--- config.mk ---
export PLATFORM = asap7
export DESIGN_NAME = vga_hex_text_scan
export DESIGN_NICKNAME = d
export VERILOG_FILES = /design/src/rtl/vga_pkg.sv /design/src/rtl/vga_timing.sv /design/src/rtl/vga_hex_text_scan.sv
export SDC_FILE = /design/constraint.sdc
export NUM_CORES = 1
export LEC_CHECK = 0
export BUFFER_PORTS_ARGS = -buffer_cell BUFx2_ASAP7_75t_R
export CAP_MARGIN = 5
export CELL_PAD_IN_SITES_DETAIL_PLACEMENT = 1
export CELL_PAD_IN_SITES_GLOBAL_PLACEMENT = 1
export CORE_MARGIN = 1.5
export CORE_UTILIZATION = 40
export CORNER = TC
export DETAILED_ROUTE_END_ITERATION = 16
export GPL_ROUTABILITY_DRIVEN = 0
export PLACE_DENSITY = 0.72
export SLEW_MARGIN = 20
export SYNTH_ARGS = -nofsm -noshare
export SYNTH_HDL_FRONTEND = slang
export SYNTH_HIERARCHICAL = 1
export SYNTH_MINIMUM_KEEP_SIZE = 0
export SYNTH_SLANG_ARGS = --single-unit
--- constraint.sdc ---
# times in ps, capacitances in fF
create_clock -name clk -period 1330 [get_ports clk]
set_input_delay 133 -clock clk [delete_from_list [all_inputs] [get_ports clk]]
set_output_delay 133 -clock clk [all_outputs]
set_load 1 [all_outputs]
--- src/rtl/vga_pkg.sv ---
// Shared raster defaults, text-cell geometry and the glyph-code helper for the hex text scanner.
package vga_pkg;

    localparam int H_ACTIVE_DEF = 640;
    localparam int H_FP_DEF     = 16;
    localparam int H_SYNC_DEF   = 96;
    localparam int H_BP_DEF     = 48;
    localparam int V_ACTIVE_DEF = 480;
    localparam int V_FP_DEF     = 10;
    localparam int V_SYNC_DEF   = 2;
    localparam int V_BP_DEF     = 33;

    localparam int CHAR_W   = 8;
    localparam int CHAR_H   = 16;
    localparam int TXT_COLS = 8;
    localparam int TXT_ROWS = 8;
    localparam int WIN_W    = CHAR_W * TXT_COLS;
    localparam int WIN_H    = CHAR_H * TXT_ROWS;

    // Wide enough for the 800x525 default raster.
    localparam int CNT_W = 10;

    localparam logic [4:0] ALPH_SPACE = 5'd16;

    // Column 0 is the most significant nibble of the word.
    function automatic logic [4:0] hex_digit(input logic [31:0] w, input logic [2:0] col);
        return {1'b0, w[{3'd7 - col, 2'b00} +: 4]};
    endfunction

endpackage

--- src/rtl/vga_timing.sv ---
// Pixel-rate divider and raster counters with raw sync, active flag and snapshot trigger.
// Latency: combinational outputs decode the current counter values.
// Backpressure: none; free-running raster.
module vga_timing
    import vga_pkg::*;
#(
    parameter int CLK_DIV  = 4,
    parameter int H_ACTIVE = H_ACTIVE_DEF,
    parameter int H_FP     = H_FP_DEF,
    parameter int H_SYNC   = H_SYNC_DEF,
    parameter int H_BP     = H_BP_DEF,
    parameter int V_ACTIVE = V_ACTIVE_DEF,
    parameter int V_FP     = V_FP_DEF,
    parameter int V_SYNC   = V_SYNC_DEF,
    parameter int V_BP     = V_BP_DEF
) (
    input  logic             clk,
    input  logic             rst,
    output logic             tick,
    output logic [CNT_W-1:0] hcnt,
    output logic [CNT_W-1:0] vcnt,
    output logic             active,
    output logic             hs_raw,
    output logic             vs_raw,
    output logic             snap_trig
);

    localparam int HT    = H_ACTIVE + H_FP + H_SYNC + H_BP;
    localparam int VT    = V_ACTIVE + V_FP + V_SYNC + V_BP;
    localparam int DIV_W = (CLK_DIV > 1) ? $clog2(CLK_DIV) : 1;
    localparam logic [DIV_W-1:0] DIV_LAST = DIV_W'(CLK_DIV - 1);

    logic [DIV_W-1:0] div;

    assign tick = (div == DIV_LAST);

    always_ff @(posedge clk or posedge rst) begin
        if (rst) begin
            div  <= '0;
            hcnt <= '0;
            vcnt <= '0;
        end else begin
            div <= tick ? '0 : div + DIV_W'(1);
            if (tick) begin
                if (hcnt == CNT_W'(HT - 1)) begin
                    hcnt <= '0;
                    vcnt <= (vcnt == CNT_W'(VT - 1)) ? '0 : vcnt + CNT_W'(1);
                end else begin
                    hcnt <= hcnt + CNT_W'(1);
                end
            end
        end
    end

    assign active = (hcnt < CNT_W'(H_ACTIVE)) && (vcnt < CNT_W'(V_ACTIVE));
    assign hs_raw = !((hcnt >= CNT_W'(H_ACTIVE + H_FP)) && (hcnt < CNT_W'(H_ACTIVE + H_FP + H_SYNC)));
    assign vs_raw = !((vcnt >= CNT_W'(V_ACTIVE + V_FP)) && (vcnt < CNT_W'(V_ACTIVE + V_FP + V_SYNC)));

    // First pixel of the first vsync line: blanked, so the snapshot never tears.
    assign snap_trig = tick && (hcnt == '0) && (vcnt == CNT_W'(V_ACTIVE + V_FP));

endmodule

--- src/rtl/vga_hex_text_scan.sv ---
// VGA text window showing eight 32-bit words as an 8x8 block of hex digits.
// Latency: a raster position reaches rgb/hs/vs two pixel ticks after its count.
// Backpressure: none; words are sampled once per frame, point is a combinational ROM reply.
module vga_hex_text_scan
    import vga_pkg::*;
#(
    parameter int          CLK_DIV  = 4,
    parameter int          H_ACTIVE = H_ACTIVE_DEF,
    parameter int          H_FP     = H_FP_DEF,
    parameter int          H_SYNC   = H_SYNC_DEF,
    parameter int          H_BP     = H_BP_DEF,
    parameter int          V_ACTIVE = V_ACTIVE_DEF,
    parameter int          V_FP     = V_FP_DEF,
    parameter int          V_SYNC   = V_SYNC_DEF,
    parameter int          V_BP     = V_BP_DEF,
    parameter int          WIN_X    = 256,
    parameter int          WIN_Y    = 176,
    parameter logic [11:0] FG       = 12'hFFF,
    parameter logic [11:0] BG       = 12'h000
) (
    input  logic         clk,
    input  logic         rst,
    input  logic [255:0] words,
    output logic [2:0]   dH,
    output logic [3:0]   dV,
    output logic [4:0]   alph,
    input  logic         point,
    output logic         hs,
    output logic         vs,
    output logic [11:0]  rgb,
    output logic         frame_start
);

    logic             tick;
    logic             active;
    logic             hs_raw;
    logic             vs_raw;
    logic             snap_trig;
    logic [CNT_W-1:0] hcnt;
    logic [CNT_W-1:0] vcnt;
    logic [5:0]       hoff;
    logic [6:0]       voff;
    logic             in_win;
    logic             act1;
    logic             hs1;
    logic             vs1;

    logic [TXT_ROWS-1:0][31:0] snapshot;

    vga_timing #(
        .CLK_DIV  (CLK_DIV),
        .H_ACTIVE (H_ACTIVE),
        .H_FP     (H_FP),
        .H_SYNC   (H_SYNC),
        .H_BP     (H_BP),
        .V_ACTIVE (V_ACTIVE),
        .V_FP     (V_FP),
        .V_SYNC   (V_SYNC),
        .V_BP     (V_BP)
    ) u_timing (
        .clk       (clk),
        .rst       (rst),
        .tick      (tick),
        .hcnt      (hcnt),
        .vcnt      (vcnt),
        .active    (active),
        .hs_raw    (hs_raw),
        .vs_raw    (vs_raw),
        .snap_trig (snap_trig)
    );

    // Offsets are only consumed inside the window, where they cannot underflow.
    assign hoff   = 6'(hcnt - CNT_W'(WIN_X));
    assign voff   = 7'(vcnt - CNT_W'(WIN_Y));
    assign in_win = (hcnt >= CNT_W'(WIN_X)) && (hcnt < CNT_W'(WIN_X + WIN_W)) &&
                    (vcnt >= CNT_W'(WIN_Y)) && (vcnt < CNT_W'(WIN_Y + WIN_H));

    always_ff @(posedge clk or posedge rst) begin
        if (rst) begin
            snapshot    <= '0;
            frame_start <= 1'b0;
        end else begin
            frame_start <= snap_trig;
            if (snap_trig) begin
                snapshot <= words;
            end
        end
    end

    always_ff @(posedge clk or posedge rst) begin
        if (rst) begin
            dH   <= '0;
            dV   <= '0;
            alph <= ALPH_SPACE;
            act1 <= 1'b0;
            hs1  <= 1'b1;
            vs1  <= 1'b1;
            rgb  <= '0;
            hs   <= 1'b1;
            vs   <= 1'b1;
        end else if (tick) begin
            dH   <= in_win ? hoff[2:0] : 3'd0;
            dV   <= in_win ? voff[3:0] : 4'd0;
            alph <= in_win ? hex_digit(snapshot[voff[6:4]], hoff[5:3]) : ALPH_SPACE;
            act1 <= active;
            hs1  <= hs_raw;
            vs1  <= vs_raw;
            // point answers the address registered on the previous tick.
            rgb  <= act1 ? (point ? FG : BG) : 12'h000;
            hs   <= hs1;
            vs   <= vs1;
        end
    end

endmodule

== Word-level counts from Yosys, hierarchy flattened ==
Index checks and enable logic that the tools add are counted.
Operators by class
  equality and inequality tests: 4
  shift-type cells: 1
  $add $sub $neg: 6
  reductions and logical operators: 12
  multiplexer cells: 10
  magnitude comparators: 11
Operators by type and width (number)
  32-bit binary-select mux with 3-bit select: 1
  10-bit by 9-bit < comparator with 1-bit output (second input constant): 4
  32-bit two-way mux: 1
  32-bit by 6-bit indexed part select with 4-bit output: 1
  12-bit two-way mux: 2
  10-bit by 1-bit adder with 10-bit output (second input constant): 2
  10-bit == test (second input constant): 2
  10-bit by 9-bit greater-or-equal comparator with 1-bit output (second input constant): 2
  10-bit < comparator (second input constant): 2
  10-bit two-way mux: 2
  10-bit by 9-bit == test with 1-bit output (second input constant): 1
  10-bit greater-or-equal comparator (second input constant): 1
  10-bit by 8-bit greater-or-equal comparator with 1-bit output (second input constant): 1
  10-bit logical NOT: 1
  1-bit logical AND: 8
  7-bit by 6-bit subtractor with 7-bit output (second input constant): 1
  6-bit by 1-bit subtractor with 6-bit output (second input constant): 1
  5-bit two-way mux: 1
  3-bit by 4-bit < comparator with 1-bit output (second input constant): 1
  4-bit two-way mux: 1
  3-bit two-way mux: 1
  3-bit subtractor (first input constant): 1
  2-bit by 1-bit adder with 2-bit output (second input constant): 1
  2-bit == test (second input constant): 1
  3 further kinds: 4
Storage, ports and cells
  bits of input ports: 259
  word-level logic and storage cells: 65
  flip-flop bits (word level): 308

== Depth between registers and ports, before layout ==
Gate-level depths: netlist of the first run.
  word-level depth: 5
  depth in mapped cells: 10

== Hierarchy ==
Netlist of the first run, hierarchy kept.
Modules (own cells, without submodules)
  vga_hex_text_scan: area each 205.097 um^2, cells each 1354, times used 1
  vga_timing: area each 17.481 um^2, cells each 116, times used 1

== Least setup slack after synthesis of the first run ==
Ideal clock, no wire load.
  kind: register -> register
  from: reg u_timing.vcnt[5]
  to: reg alph[0]
  path buffers: 3
  arrival: 320.0 ps
  setup time: 22.1 ps
  slack: 987.9 ps
  clock period less this slack: 342.1 ps
  cell stages (with the launch flop): 11
  data required time: 1307.9 ps
  path through: DFFASRHQNx1 > INVx1 > BUFx12f > BUFx12f > AOI21x1 > OR3x1 > AOI21x1 > BUFx2 > AND2x2 > OA21x2 > AO221x1
Between the ends
  longest elaborated chain between the ends: 5
Ends and longest elaborated chain
  from (decl): line vga_timing.sv:21  | output logic [CNT_W-1:0] vcnt,
  from (signal assigned): line vga_timing.sv:47  | vcnt <= (vcnt == CNT_W'(VT - 1)) ? '0 : vcnt + CNT_W'(1);
  7-bit by 6-bit subtractor with 7-bit output: line vga_hex_text_scan.sv:74  | assign voff = 7'(vcnt - CNT_W'(WIN_Y));
  32-bit binary-select mux with 3-bit select: line vga_hex_text_scan.sv:104  | alph <= in_win ? hex_digit(snapshot[voff[6:4]], hoff[5:3]) : ALPH_SPACE;
  32-bit two-way mux (implied by the code): line vga_hex_text_scan.sv:104
  32-bit by 6-bit indexed part select with 4-bit output: line vga_pkg.sv:27  | return {1'b0, w[{3'd7 - col, 2'b00} +: 4]};
  5-bit two-way mux (*): line vga_hex_text_scan.sv:104
  to (signal assigned): line vga_hex_text_scan.sv:104
  to (decl): line vga_hex_text_scan.sv:26  | output logic [4:0] alph,
Every way passes the cells marked *; elsewhere a longest branch is shown, timed or not. The select of a mux whose other input is x is not followed.
A chain may end at the register's enable or synchronous reset.

== Worst setup path in the final report of the first run ==
  from: reg u_timing.div[1]
  to: reg snapshot[73] in the netlist's numbering
Between the ends
  longest elaborated chain between the ends: 3
Ends and longest elaborated chain
  from (decl): line vga_timing.sv:33  | logic [DIV_W-1:0] div;
  from (signal assigned): line vga_timing.sv:43  | div <= tick ? '0 : div + DIV_W'(1);
  2-bit == test: line vga_timing.sv:35  | assign tick = (div == DIV_LAST);
  via tick: line vga_hex_text_scan.sv:34  | logic tick;
  1-bit logical AND (2 in a row): line vga_timing.sv:60  | assign snap_trig = tick && (hcnt == '0) && (vcnt == CNT_W'(V_ACTIVE + V_FP));
  via snap_trig: line vga_hex_text_scan.sv:38  | logic snap_trig;
  to (signal assigned): line vga_hex_text_scan.sv:85  | snapshot <= words;
  to (decl): line vga_hex_text_scan.sv:48  | logic [TXT_ROWS-1:0][31:0] snapshot;
The timed path passes the listed nets, and every way through them passes these cells.

==> run_results.csv, run 1 <==
group,metric,value,unit
timing,fmax,1.586,GHz
drt,routedWlPerCell,2.878,µm
drt,viasPerCell,7.459,
timing,period_minus_slack,630.5,ps
clock_tree,postCtsResizedCells,0,
hold_path,hp-class,"input port to async pin",
power,p_switching,111.6,µW
flow_run,max_cap_violations,0,
logic_synthesis,synthArstFlopShare,100.0,%
timing,period_share,47.41,%
timing,slew_viol_final,0,
die,die_w,26.59,µm
setup_path,cpPeakStageDelay,74,ps
clock_tree,cts.sinks,297,
timing,finalSetupTns,0,ps
place,hpwl,4681,µm
setup_path,cp_num_buf_inv,5,
power,swShare,29.24,%
finish,layout_common_cells,"297 x DFFASRHQNx1, 297 x TIEHIx1, 292 x NAND2x1, 289 x BUFx2, 265 x OA21x2",
setup_path,cpMaxStageDelayCell,"DFFASRHQNx1",
die,num_rows,86,
finish,drive_gt1_share,37.08,%
logic_synthesis,synth-main-ff-cell,"DFFASRHQNx1",
finish,final_util,48.07,%
drt,ant_nets,0,
clock_tree,clock_latency,91,ps
setup_path,arrival,695,ps
finish,syn_to_final_growth,18.06,%
clock_tree,ctsLongestPathBuffers,3,
die,initial_utilization,40.71,%
logic_synthesis,avgSynthCellArea,0.1514,µm²
global_routing,grt_usage,10.22,%
die,ios,286,
drt,vias,16067,
logic_synthesis,synth-seq-area-share,50.58,%
finish,multiInputGateArea,94.38,µm²
power,p_leak,213.4,nW
clock_tree,cts_setup_buffers,0,
timing,clock_skew,10.82,ps
finish,nets,2229,
logic_synthesis,synth_area_leader_cell,"DFFASRHQNx1",
timing,hold_viol,0,
global_routing,overflow,0,
logic_synthesis,synth_warnings,33,
timing,setup_viol,0,
clock_tree,clk_pin_slew_worst_paths,19,ps
setup_path,worstSetupEndpointType,"register",
setup_path,worst-setup-path-type,"register to register",
status,outcome,"completed",
timing,rsz0062_at_grt,"false",
die,dieHeight,26.59,µm
global_routing,grt_max_degree,147,
power,seqPwrFrac,37.9,%
drt,drtIter0Drc,470,
setup_path,cp.required,1394,ps
setup_path,start_kind,"register",
clock_tree,cts_tree,"built",
logic_synthesis,syn_inst,1470,
drt,routed_wl,6199,µm
logic_synthesis,synth_top_area_share,50.58,%
power,clkPwrFrac,54.5,%
timing,relSlewSlack,3.108,%
logic_synthesis,netlist-cell-type-count,48,
setup_path,crit_chain,"NOR2x1, AND4x1, AND4x1, INVx4, BUFx24, BUFx24, BUFx6f, BUFx10, NAND2x1, OA21x2",
die,die_area,707.0,µm²
finish,fillCellCount,3523,
clock_tree,postCtsHoldBufs,0,
power,p_per_area,1452,nW/µm²
global_routing,grt_pass1_vias,14487,
power,vdd_drop_max,832.8,µV
logic_synthesis,synth.ff_latch_count,297,
die,coreArea,546.7,µm²
clock_tree,cts_max_level,1,
setup_path,critical-path-top-delay-family,"simple AND/OR/NAND/NOR gates",
drt,route.detailed.drc,0,
logic_synthesis,syn_area,222.6,µm²
place,port_buffers,285,
finish,antennaDiodeCount,0,
power,total_power,381.6,µW
logic_synthesis,synth.area.top_cells,"DFFASRHQNx1 51%, OA21x2 12%, NAND2x1 11%, BUFx2 3.2%, INVx1 2.7%",
drt,first_pass_iters,4,
global_routing,grt_pass1_wl,8992,µm
timing,tightest_slew,310.1,ps
clock_tree,clockRootBuffer,"BUFx8",
clock_tree,cts_buffers,18,
power,internal_power,269.8,µW
setup_path,cp_max_fo,146,
power,pwr-share-comb,7.6,%
finish,seq_area,112.6,µm²
==> cells in the mapped netlist (all sizes together) (8+ instances only) <==
master,n
AND3,19
NOR2,12
DFFASRHQN,297
OA211,29
OA222,14
BUF,115
OAI21,8
AOI211,10
AO32,34
XNOR2,14
AO21,40
AND4,14
AO221,11
AO22,8
AND2,46
OAI22,8
OA21,265
NAND2,294
INV,138
AOI21,12
OR3,36
==> metal layers <==
metal / wire length [µm] / up-vias / GRT usage, % / part of all wire (%)
M7: 0 / - / 0 / 0
M6: 0 / 0 / 0 / 0
M5: 315 / 0 / 2.909 / 5.1
M4: 608 / 201 / 2.491 / 9.8
M3: 2890 / 1020 / 19.89 / 47
M2: 2385 / 9185 / 24.85 / 38
M1: - / 5661 / - / -
==> layout make-up <==
| cell class | instances | share of cell area [%] |
|---|---|---|
| flip-flops and latches | 297 | 42.85 |
| inverters | 138 | 2.380 |
| well taps | 172 | 1.909 |
| tie cells | 297 | 4.944 |
| repair buffers | 300 | 9.161 |
| clock buffers | 30 | 2.774 |
| clock inverters | 2 | 0.07213 |
| multi-input cells | 918 | 35.92 |
==> worst reg2reg max path: cells and delay by family, from the launching register on <==
kind | cells | stage delay (ps)
and+or+nand+nor | 4 | 281
AOI/OAI and AO/OA | 1 | 30
DFF | 1 | 74
buffers and inverters | 5 | 218
==> worst paths after layout <==
path	from	endpoint	slack [ps]	cells past startpoint
worst max register to register	u_timing/div[1]	snapshot[73]	699	10
worst max-delay path	u_timing/div[1]	snapshot[73]	699	10
worst min-delay path	rst	dV[3]	46	2
worst min register to register	alph[4]	alph[4]	57	1
min in group clk	alph[4]	alph[4]	57	1
max in group asynchronous	rst	snapshot[178]	1011	4
==> sequential cells by signal (all words and copies together), names as in the netlist, 2 cells and up <==
signal and flops:
dV 4, u_timing/vcnt 10, snapshot 256, u_timing/hcnt 10, u_timing/div 2, dH 3
alph 5
==> logic make-up (layout without fill, tap and decap cells) <==
| kind of cell | count (synthesis) | in the layout | synth area share [%] |
|---|---|---|---|
| and+or+nand+nor | 443 | 443 | 17.86 |
| DFF | 297 | 297 | 50.58 |
| other | 2 | 297 | 0.03930 |
| xor gates and xnor gates | 15 | 15 | 1.107 |
| AOI/OAI and AO/OA | 460 | 460 | 23.43 |
| buffers and inverters | 253 | 470 | 6.976 |
==> through the flow <==
| step | instances | worst slack (ps) | instance area [µm²] | hold slack (ps) |
|---|---|---|---|---|
| floorplan | 1765 | 146.8 | 235.5 | 55.35 |
| global placement | 2117 | 759.5 | 253.1 | 57.04 |
| detailed placement | 2117 | 742.0 | 253.1 | 58.27 |
| CTS | 2149 | 736.1 | 260.6 | 58.39 |
| global route | 2154 | 718.9 | 262.8 | 41.62 |
| finish | 2154 | 699.5 | 262.8 | 45.58 |
==> power by group through the flow <==
stage / Clock (mW) / Sequential (mW) / Combinational [mW]
CTS: 0.211 / 0.145 / 0.0280
finish: 0.208 / 0.145 / 0.0289
global route: 0.218 / 0.144 / 0.0308
floorplan: 0 / 0.148 / 0.0109
global placement: 0 / 0.148 / 0.0280
detailed placement: 0 / 0.148 / 0.0280
Note: power is estimated with default switching activity, not from simulation.
==> run 2: changes to the inputs <==
Settings changed: PLACE_DENSITY 0.72 to 0.74.
Clock period 1330 ps to 530 ps, I/O delays scaled along.
==> run_results.csv, run 2 (synthesis gave the netlist of run 1 again) <==
group,metric,value,unit
drt,vias,18048,
setup_path,worst-setup-path-type,"register to register",
die,die_area,707.0,µm²
finish,largest_reg_flops,256,
finish,final_util,53.02,%
clock_tree,ctsLongestPathBuffers,3,
setup_path,cp.required,598,ps
global_routing,grt_max_degree,116,
global_routing,grt_pass1_vias,16738,
drt,wl_m4,722,µm
power,p_per_area,3432,nW/µm²
setup_path,critical-path-top-delay-family,"simple AND/OR/NAND/NOR gates",
power,vdd_drop_max,2480,µV
clock_tree,clock_latency,88,ps
clock_tree,cts_max_level,1,
hold_path,hp-class,"input port to register",
timing,clock_skew,8.521,ps
clock_tree,cts_tree,"built",
die,initial_utilization,40.71,%
finish,nets,2604,
setup_path,cp_num_buf_inv,2,
global_routing,overflow,0,
finish,antennaDiodeCount,0,
clock_tree,clockRootBuffer,"BUFx8",
finish,top_regs,"snapshot: 256 flops, u_timing/hcnt: 10 flops, u_timing/vcnt: 10 flops",
clock_tree,cts_buffers,19,
drt,routed-wl-m3,3414,µm
drt,routedWlPerCell,2.754,µm
timing,tightest_slew,197.6,ps
setup_path,worstSetupEndpointType,"register",
status,outcome,"completed",
setup_path,crit_chain,"NOR2x1, AND4x1, AND4x1, INVx4, BUFx24, NAND2x1, OA21x2",
global_routing,grt_usage,11.42,%
timing,period_share,84.00,%
finish,regMostFlops,"snapshot",
clock_tree,postCtsResizedCells,0,
flow_run,max_cap_violations,0,
drt,wl_m2,2451,µm
clock_tree,cts.sinks,297,
place,hpwl,4872,µm
timing,hold_viol,0,
die,ios,286,
die,dieHeight,26.59,µm
setup_path,arrival,514,ps
drt,first_pass_iters,4,
finish,syn_to_final_growth,30.22,%
power,total_power,994.9,µW
setup_path,cpPeakStageDelay,76,ps
finish,layout_common_cells,"655 x BUFx2, 297 x DFFASRHQNx1, 297 x TIEHIx1, 292 x NAND2x1, 265 x OA21x2",
drt,ant_nets,0,
power,p_leak,239.4,nW
finish,layout_commonest_cell,"BUFx2",
die,num_rows,86,
timing,fmax,2.246,GHz
die,coreArea,546.7,µm²
drt,drtIter0Drc,499,
timing,finalSetupTns,0,ps
finish,design_area,289.9,µm²
setup_path,start_kind,"register",
die,die_w,26.59,µm
setup_path,cpMaxStageDelayCell,"DFFASRHQNx1",
place,port_buffers,285,
timing,rsz0062_at_grt,"false",
place,place_area,255.3,µm²
setup_path,cp_common_cell,"AND4x1",
finish,drive_gt1_share,47.09,%
drt,dr.max_layer_used,"M5",
drt,routed_wl,6965,µm
timing,setup_viol,0,
global_routing,grt_pass1_wl,10030,µm
drt,route.detailed.drc,0,
setup_path,cp_max_fo,76,
timing,slew_viol_final,0,
clock_tree,clk_pin_slew_worst_paths,20,ps
drt,viasPerCell,7.136,
timing,relSlewSlack,38.24,%
timing,period_minus_slack,445.2,ps
## run 2: cell types whose count changed in the layout (fill, tap and decap cells not counted), sizes merged
cell	delta
BUF	+370
INV	+5
## run 2: worst paths after layout
path | depth (start not counted) | from | slack, ps | to
hold reg to reg | 1 | alph[4] | 58 | alph[4]
setup / recovery | 7 | u_timing/div[0] | 85 | snapshot[53]
min in group asynchronous | 4 | rst | 15 | dH[0]
hold / removal | 3 | words[15] | 3 | snapshot[15]
max in group asynchronous | 6 | rst | 319 | snapshot[184]
setup reg to reg | 7 | u_timing/div[0] | 85 | snapshot[53]
## run 2: tightest hold or removal path: stages
cell	delay (ps)
BUFx2	15
BUFx2	18
OA21x2	22
## run 2: final cells by class
type	instances	area [µm²]
fill	3819	256.8
tap	172	5.016
clock buffer	26	6.736
tie	297	12.99
sequential	297	112.6
timing repair buffer	674	51.25
inverter	138	6.313
multi-input combinational	918	94.38
clock inverter	7	0.5832
## run 2: repair_timing
item	4_1_cts	5_1_grt
setup buffers	0	0
hold buffers	326	42
hold endpoints to repair	265	48
## run 2: metal layers
metal	vias up	GRT usage [%]
M1	6410	-
M2	10211	25.70
M3	1179	23.43
M4	248	3.074
M5	0	3.627
M6	0	0
M7	-	0
## run 2: power breakdown
group	internal, mW	leakage, nW	switching (mW)	total [mW]
sequential	0.362	42.2	0.0000349	0.362
clock	0.271	11.0	0.242	0.513
combinational	0.0623	186	0.0571	0.120
total	0.695	239	0.299	0.995
## run 2: stage by stage
stage               hold slack (ps)  worst slack (ps)  std cells
finish                        2.694             84.82       2529
global route                0.04494             68.12       2529
CTS                         0.05764             93.60       2486
detailed placement            58.40             98.17       2127
global placement              57.67             104.4       2127
floorplan                     55.35             123.9       1765
==> run 3: changes to the inputs <==
Clock period 530 ps to 360 ps, I/O delays scaled along.
==> run_results.csv, run 3 (synthesis gave the netlist of run 1 again) <==
group,metric,value,unit
power,p_per_area,4823,nW/µm²
finish,top_regs,"snapshot: 256 flops, u_timing/hcnt: 10 flops, u_timing/vcnt: 10 flops",
drt,viasPerCell,7.021,
setup_path,r2r_start,"u_timing/vcnt[5]",
global_routing,overflow,0,
setup_path,arrival,446,ps
die,die_w,26.59,µm
timing,relSlewSlack,37.46,%
die,coreArea,546.7,µm²
die,initial_utilization,40.71,%
finish,regMostFlops,"snapshot",
setup_path,cpPeakStageDelay,70,ps
timing,finalSetupTns,-170.1,ps
die,dieHeight,26.59,µm
drt,ant_nets,0,
setup_path,cp_num_buf_inv,4,
place,hpwl,4999,µm
finish,antennaDiodeCount,0,
power,seqPwrFrac,35.1,%
drt,first_pass_iters,4,
drt,routed_wl,7906,µm
power,p_switching,459.2,µW
clock_tree,clock_latency,91,ps
timing,fin_ws,-18.02,ps
die,ios,286,
timing,period_minus_slack,378.0,ps
finish,layout_commonest_cell,"BUFx2",
flow_run,max_cap_violations,0,
setup_path,reg2reg_to,"snapshot[195]",
setup_path,worst-setup-path-type,"register to register",
drt,drtIter0Drc,531,
timing,setup_viol,19,
power,swShare,30.25,%
place,dp_cells,2182,
global_routing,grt_pass1_wl,10590,µm
setup_path,start_kind,"register",
global_routing,grt_max_degree,79,
hold_path,min_path_cells,4,
finish,layout_common_cells,"916 x BUFx2, 297 x DFFASRHQNx1, 297 x TIEHIx1, 289 x NAND2x1, 265 x OA21x2",
timing,period_share,105.0,%
setup_path,crit_chain,"BUFx3, OR4x1, INVx1, AND4x2, INVx4, BUFx10, NAND2x1, OA21x2",
clock_tree,cts_max_level,1,
drt,routedWlPerCell,2.776,µm
finish,drive_gt1_share,53.55,%
finish,final_util,57.57,%
clock_tree,cts_tree,"built",
drt,vias,19997,
timing,tightest_slew,200.1,ps
setup_path,reg2reg_slack,-18,ps
finish,syn_to_final_growth,41.41,%
power,pwr-share-comb,14.7,%
place,port_buffers,285,
finish,largest_reg_flops,256,
setup_path,reg2reg_depth,8,
power,p_leak,272.5,nW
timing,fmax,2.645,GHz
clock_tree,cts.sinks,297,
power,internal_power,1.059,mW
timing,clock_skew,10.12,ps
hold_path,hp-class,"input port to register",
power,clkPwrFrac,50.2,%
finish,final_cells,2848,
finish,nets,2923,
die,die_area,707.0,µm²
setup_path,cpMaxStageDelayCell,"DFFASRHQNx1",
setup_path,worstSetupEndpointType,"register",
clock_tree,cts_buffers,18,
hold_path,holdPathEnd,"snapshot[51]",
power,vdd_drop_max,3312,µV
clock_tree,clockRootBuffer,"BUFx8",
timing,slew_viol_final,0,
drt,route.detailed.drc,0,
setup_path,cp_max_fo,71,
die,num_rows,86,
global_routing,grt_usage,11.99,%
global_routing,grt_pass1_vias,17794,
setup_path,critical-path-top-delay-family,"simple AND/OR/NAND/NOR gates",
place,pre_cts_ws,5.782,ps
clock_tree,ctsLongestPathBuffers,3,
clock_tree,clk_pin_slew_worst_paths,22,ps
timing,hold_viol,0,
status,failed_checks,"setup timing",
status,outcome,"finished with violations",
hold_path,min-delay-start,"words[51]",
setup_path,cp.required,428,ps
run 3: how the worst max path moves through the flow:
stage / from / endpoint / cells after the start
3_5_place_dp: u_timing/vcnt[5] / alph[3] / 8
2_1_floorplan: u_timing/vcnt[5] / alph[0] / 10
4_1_cts: u_timing/vcnt[5] / alph[3] / 8
3_3_place_gp: u_timing/vcnt[5] / alph[3] / 8
5_1_grt: u_timing/vcnt[5] / snapshot[195] / 8
6_report: u_timing/vcnt[5] / snapshot[195] / 8
run 3: worst min-delay path: stages:
cell and delay [ps]:
BUFx2 15, BUFx2 17, BUFx2 17, OA21x2 23
run 3: power groups by stage:
stage               logic, mW  registers (mW)  clock network [mW]
floorplan              0.0399           0.548                   0
global placement        0.104           0.548                   0
detailed placement      0.104           0.548                   0
CTS                     0.182           0.534               0.762
global route            0.233           0.533               0.789
finish                  0.223           0.533               0.762
run 3: final cells by class:
cell class | count | area (µm²)
well taps | 172 | 5.016
repair buffers | 994 | 75.76
multi-input cells | 918 | 94.57
tie cells | 297 | 12.99
fillers | 4018 | 231.9
clock inverters | 4 | 0.6124
inverters | 138 | 6.342
clock buffers | 28 | 6.882
flip-flops and latches | 297 | 112.6
run 3: timing repair:
action,4_1_cts,5_1_grt
setup endpoints to repair,1,146
setup buffers,0,6
pin swaps,0,4
gates resized for setup,1,10
hold endpoints to repair,325,131
hold buffers,445,182
gates cloned,0,1
run 3: layer usage:
metal  vias up  GRT usage (%)  wire [µm]
M1        7048              -          -
M2       11209          27.57       2674
M3        1468          24.96       4003
M4         256          2.862        852
M5           8          3.028        356
M6           8              0          4
M7           -              0         13
run 3: through the flow:
stage	total power, mW	hold slack, ps	instance area [µm²]
2_1_floorplan	0.5879	46.49	235.5
3_3_place_gp	0.6517	57.66	260.4
3_5_place_dp	0.6518	58.63	260.4
4_1_cts	1.478	-30.75	300.4
5_1_grt	1.554	-0.3365	314.8
6_report	1.518	0.03361	314.8
